**config.mk**
```make
export PLATFORM = ihp-sg13g2
export DESIGN_NAME = multiway_latched_array
export DESIGN_NICKNAME = d
export VERILOG_FILES = /design/src/rtl/multiway_latched_array.sv
export SDC_FILE = /design/constraint.sdc
export NUM_CORES = 1
export LEC_CHECK = 0
export ABC_AREA = 1
export BUFFER_PORTS_ARGS = -buffer_cell sg13g2_buf_4
export CORE_UTILIZATION = 45
export CTS_CLUSTER_SIZE = 4
export DETAILED_ROUTE_END_ITERATION = 16
export MAX_ROUTING_LAYER = Metal4
export PLACE_DENSITY = 0.73
export SLEW_MARGIN = 15
export SYNTH_ARGS = -nofsm -noshare
export SYNTH_HDL_FRONTEND = slang
export SYNTH_SLANG_ARGS = --single-unit
```
**constraint.sdc**
```tcl
create_clock -name clk -period 1.15 [get_ports clk]
set_clock_uncertainty 0.2 [all_clocks]
set_input_delay 0.0575 -clock clk [delete_from_list [all_inputs] [get_ports clk]]
set_output_delay 0.0575 -clock clk [all_outputs]
set_load 0.01 [all_outputs]
```
**src/rtl/multiway_latched_array.sv**
```systemverilog
// N-way register-file array (tag/valid/dirty/LRU) with shared indices and a self-clearing sweep FSM.
// Optional write-forwarding on same-index read/load: define MULTIWAY_LATCHED_ARRAY_BYPASS_EN.
module multiway_latched_array #(
  parameter int unsigned s_index  = 3,
  parameter int unsigned width    = 1,
  parameter int unsigned num_ways = 2
) (
  input  logic                      clk,
  input  logic                      rst_n,
  input  logic                      flush,
  output logic                      ready,
  input  logic                      read,
  input  logic [s_index-1:0]        rindex,
  input  logic [num_ways-1:0]       load,
  input  logic [s_index-1:0]        windex,
  input  logic [width-1:0]          datain,
  output logic [num_ways*width-1:0] dataout,
  output logic                      rvalid
);

  localparam int unsigned num_sets = 1 << s_index;
  localparam int unsigned DW       = num_ways * width;
  localparam logic [s_index-1:0] LAST_IDX = s_index'(num_sets - 1);

  typedef enum logic {
    SWEEP = 1'b0,
    IDLE  = 1'b1
  } state_e;

  state_e              state_q, state_d;
  logic [s_index-1:0]  sweep_idx_q, sweep_idx_d;
  logic                ready_q, ready_d;
  logic                rvalid_q, rvalid_d;
  logic [DW-1:0]       dataout_q, dataout_d;
  logic                sweep_we_c;
  logic                accept_c;

  // Storage: all ways of one set packed together; no reset, the sweep clears it
  logic [DW-1:0]       mem_q [num_sets];

  // Next-state, read path and write strobes
  always_comb begin
    state_d     = state_q;
    sweep_idx_d = sweep_idx_q;
    rvalid_d    = 1'b0;
    dataout_d   = dataout_q;
    sweep_we_c  = 1'b0;
    accept_c    = 1'b0;

    case (state_q)
      SWEEP: begin
        sweep_we_c = 1'b1;
        if (flush) begin
          sweep_idx_d = '0;
        end else if (sweep_idx_q == LAST_IDX) begin
          state_d     = IDLE;
          sweep_idx_d = '0;
        end else begin
          sweep_idx_d = sweep_idx_q + s_index'(1);
        end
      end
      IDLE: begin
        accept_c = 1'b1;
        if (flush) begin
          state_d     = SWEEP;
          sweep_idx_d = '0;
        end
      end
      default: begin
        state_d     = SWEEP;
        sweep_idx_d = '0;
      end
    endcase

    ready_d = (state_d == IDLE);

    if (accept_c && read) begin
      rvalid_d = 1'b1;
      for (int unsigned w = 0; w < num_ways; w++) begin
`ifdef MULTIWAY_LATCHED_ARRAY_BYPASS_EN
        if (load[w] && (rindex == windex)) begin
          dataout_d[w*width +: width] = datain;
        end else begin
          dataout_d[w*width +: width] = mem_q[rindex][w*width +: width];
        end
`else
        dataout_d[w*width +: width] = mem_q[rindex][w*width +: width];
`endif
      end
    end
  end

  // Control and output registers
  always_ff @(posedge clk or negedge rst_n) begin
    if (!rst_n) begin
      state_q     <= SWEEP;
      sweep_idx_q <= '0;
      ready_q     <= 1'b0;
      rvalid_q    <= 1'b0;
      dataout_q   <= '0;
    end else begin
      state_q     <= state_d;
      sweep_idx_q <= sweep_idx_d;
      ready_q     <= ready_d;
      rvalid_q    <= rvalid_d;
      dataout_q   <= dataout_d;
    end
  end

  // Array writes: sweep clear has priority; user loads only while idle
  always_ff @(posedge clk) begin
    if (sweep_we_c) begin
      mem_q[sweep_idx_q] <= '0;
    end else if (accept_c) begin
      for (int unsigned w = 0; w < num_ways; w++) begin
        if (load[w]) begin
          mem_q[windex][w*width +: width] <= datain;
        end
      end
    end
  end

  assign ready   = ready_q;
  assign rvalid  = rvalid_q;
  assign dataout = dataout_q;

endmodule
```
* Word level (Yosys, flattened, before mapping)
Memories as Yosys holds them, arrays and structs flattened. A register that Yosys moved wholly into a read port is not among the register bits.
Index checks and enable logic that the tools add are counted.
** Word-level totals
- Register bits :: 5
- Latch bits :: 0
- Memory bits (writable) :: 16
- ROM bits :: 0
- Input port bits :: 13
- Output and inout bits :: 4
- Logic and storage cells :: 33
- Memories :: 1
** Memories
- mem_q :: words 8, width 2, rd ports 1, clocked after Yosys merged registers in 1, wr ports 1, line 39 : logic [DW-1:0] mem_q [num_sets];
** Cells by class
- Add/sub/neg operators :: 1
- Multiply operators :: 0
- Div/mod/pow operators :: 0
- Order comparisons :: 0
- Equality and inequality tests :: 2
- Shifts and indexed selects :: 0
- Mux-type cells :: 22
- Bitwise logic cells :: 1
- Reduce and logical (&&, ||, !) cells :: 3
** Operator list (count)
- $mux 1 :: 14
- $mux 3 :: 4
- $pmux 3 s2 :: 1
- $mux 2 :: 2
- $add 3x1->3 const B :: 1
- $eq 3x3->1 const B :: 1
- $ne 2x2->1 const B :: 1
- $pmux 1 s2 :: 1
- $reduce_or 2->1 :: 1
- $logic_and 1x1->1 :: 1
- $logic_not 1->1 :: 1
- $not 1->1 :: 1

* Logic depth before layout (Yosys ltp)
- Depth in word-level cells :: 6
- Gate-level depth with buffers :: 10
- Mapped depth without buffers :: 8

* Worst setup path before layout
OpenSTA, ideal clock, no wires.
- Kind :: register to register
- Start :: register, netlist name ready
- End :: memory mem_q[2][0] (netlist bit)
- Library setup time :: 120 ps
- Arrival time :: 913 ps
- Required time :: 830 ps
- Setup slack :: -83 ps
- Stages on the path, launching flop included :: 10
- Buffers on the path :: 3
- Period minus slack after synthesis :: 1233 ps
- Cell sequence :: dfrbpq_1 > buf_8 > nand2_2 > nand2_2 > nand2b_1 > o21ai_1 > buf_4 > buf_8 > nand4_1 > nand2_1
** RTL lines (line)
- to (decl) :: 39

==> impl_metrics.ini <==
[power]
p_switching_uw = 301.0
power_mw = 1.683
clkPwrFrac_pct = 21.7
internal-power_mw = 1.382
pwr-share-comb_pct = 11.1
p_leak_nw = 151.5
power_density_nw_per_um2 = 536.3
p_sw_share_pct = 17.88
ir_drop_v = 0.005049
pwr-share-seq_pct = 67.1

[timing]
slew_headroom_pct = 92.74
finalCritPeriodShare_pct = 107.0
finalHoldViolCount = 0
fmax_mhz = 812.7
worstMarginPinSlew_ps = 182.1
setup_viol = 16
grt_setup_unrepaired = true
finalMaxSlewViolations = 0
fin_tns_setup_ps = -1076
worst_hold_slack_ps = 6.375
drv_fanout = 0
period_needed_ps = 1231
timing.final.ws_setup_ps = -80.52

[min_path]
hp-class = input pin to register
hold-path-endpoint = mem_q[3][1]
hold_depth = 4
hp-start = load[1]

[floorplan]
initial_core_util_pct = 47.03
die-area_um2 = 11990
fp.coreArea_um2 = 5309
fp.dieH_um = 109.5
taps = 0
io_pins = 17
rows = 19
die_w_um = 109.5

[worst_setup_path]
ff2ff_path_depth = 10
worstPathRequired_ps = 1040
cp-start-kind = register
crit_fanout = 7
cpPeakStageDelay_ps = 200
worstSetupPathType = register to register
cp_slowest_cell = dfrbpq_2
regToRegEndpoint = mem_q[5][1]
reg2reg_from = ready
crit_path_end_kind = register
critical_path.most_common_cell = nand2_2
crit_arrival_ps = 1120
path_cells = nand2_2 -> nand2_2 -> buf_2 -> nand2_2 -> nand2_2 -> nor2_2 -> buf_2 -> nand3_1 -> nand2_1 -> nand2_1
ff2ff_setup_slack_ps = -80

[clock_network]
cts_root_buf = buf_4
numCtsBuffers = 5
cts.clk_slew.worst_paths_ps = 50
cts_tree = done
htreeDepth = 2
clkLatencyLatePin_ps = 200
clk_path_buf_depth = 2
clkSinkCount = 23

[detailed_routing]
wl_mm = 4.809
firstDrtPassIters = 4
route.detailed.wl_per_inst_um = 19.87
drtIter0Drc = 123
drc = 0
final_antenna_net_count = 0
vias_per_cell = 5.715
num_vias = 1383

[finish]
area_growth_pct = 25.73
most-common-layout-cells = nand2_1 (43), nand3_1 (29), dfrbpq_1 (22)
antenna-diode-count = 0
final_common_cell = nand2_1
final_layout_size_suffix_gt1_share_pct = 20.25
final_nets = 254
layout.cells.non_filler = 242
fillers = 299

[grt]
overflow = 0
grt_pass1_wl_mm = 7.833
grt_start_max_net_pins = 9
grt_pass1_vias = 1369
antenna_found_initial = 0
grt_use_total_pct = 8.279

[outcome]
violations = negative setup slack
status = finished with violations

[yosys]
synthTopCellsByArea = dfrbpq_1 (45%), nand2_1 (15%), nand3_1 (11%)
yosys_warnings = 1
synth_area_um2 = 2497
postSynthCellCount = 181
synth_area_leader_cell = dfrbpq_1
avgSynthCellArea_um2 = 13.79
ys_types = 18
synth_top_area_share_pct = 45.13
ys_ff_latch = 23
yosysSeqAreaShare_pct = 45.13

[run]
drv_cap = 0

[placement]
pre_cts_ws_ps = -87.31
gp_congestion = 0.5852
port_buffers = 16
hpwl_mm = 3.532
dp_cells = 223
## cell families after synthesis
logic type / synth area share, %
simple gates: 37.21
buf+inv: 9.302
flops: 45.13
compound gates: 8.065
other cells: 0.2907
## metal layers
metal / global-route usage [%] / wire [µm] / up-vias
Metal1: - / - / 726
Metal4: 0.2421 / 180 / 0
Metal5: - / 0 / -
Metal3: 8.705 / 2024 / 46
Metal2: 15.74 / 2605 / 611
## cell usage after synthesis
| cell | instances |
|---|---|
| and2_1 | 1 |
| nand4_1 | 16 |
| nand2b_1 | 4 |
| nor2_2 | 4 |
| tiehi | 1 |
| dfrbpq_1 | 23 |
| nand2_1 | 50 |
| o21ai_1 | 13 |
| a21oi_1 | 8 |
| nand3_1 | 29 |
| inv_1 | 17 |
| nand2_2 | 3 |
| a22oi_1 | 1 |
| buf_4 | 2 |
| nor2_1 | 1 |
| buf_8 | 3 |
| buf_2 | 2 |
| buf_1 | 3 |
## final cells by class
type / instances / area (µm²) / area share, %
tie cells: 16 / 116.1 / 3.699
multi-input cells: 130 / 1158 / 36.88
repair buffers: 48 / 551.6 / 17.57
clock inverters: 1 / 5.443 / 0.1734
flip-flops and latches: 23 / 1129 / 35.95
clock buffers: 7 / 87.09 / 2.775
inverters: 17 / 92.53 / 2.948
## worst max-delay path by stage
stage,startpoint,endpoint,slack [ps]
2_1_floorplan,ready,mem_q[2][0],-50
3_3_place_gp,ready,mem_q[3][1],-50
3_5_place_dp,ready,mem_q[1][1],-90
4_1_cts,ready,mem_q[1][1],-50
5_1_grt,ready,mem_q[5][1],-170
6_report,ready,mem_q[5][1],-80
## critical path: cells and delay by family (launching register included)
kind / cells / cell delay [ps]
buf+inv: 2 / 220
simple gates: 8 / 500
flops: 1 / 200
## timing repair
item	in CTS	in global routing
endpoints found under the setup margin	16	16
setup buffers	4	3
resized for setup	15	3
pin swaps	11	12
hold buffers	4	0
endpoints found under the hold margin	14	0
## per-stage QoR
step	cell area, µm²	utilization [%]
CTS	3108	58.54
finish	3139	59.13
floorplan	2616	-
global route	3139	59.13
global placement	2859	53.86
detailed placement	2859	53.86
## state kept, by name (all words and copies together) (netlist names)
| register | count |
|---|---|
| mem_q | 16 |
| dataout | 2 |
| ready | 1 |
| sweep_idx_q | 3 |
| rvalid | 1 |
## power by group through the flow
| stage | clock network (mW) | registers [mW] | logic (mW) |
|---|---|---|---|
| CTS | 0.380 | 1.13 | 0.181 |
| floorplan | 0 | 1.14 | 0.105 |
| global route | 0.410 | 1.13 | 0.206 |
| global placement | 0 | 1.14 | 0.159 |
| finish | 0.366 | 1.13 | 0.187 |
| detailed placement | 0 | 1.14 | 0.163 |
(Power assumes the default switching activity.)
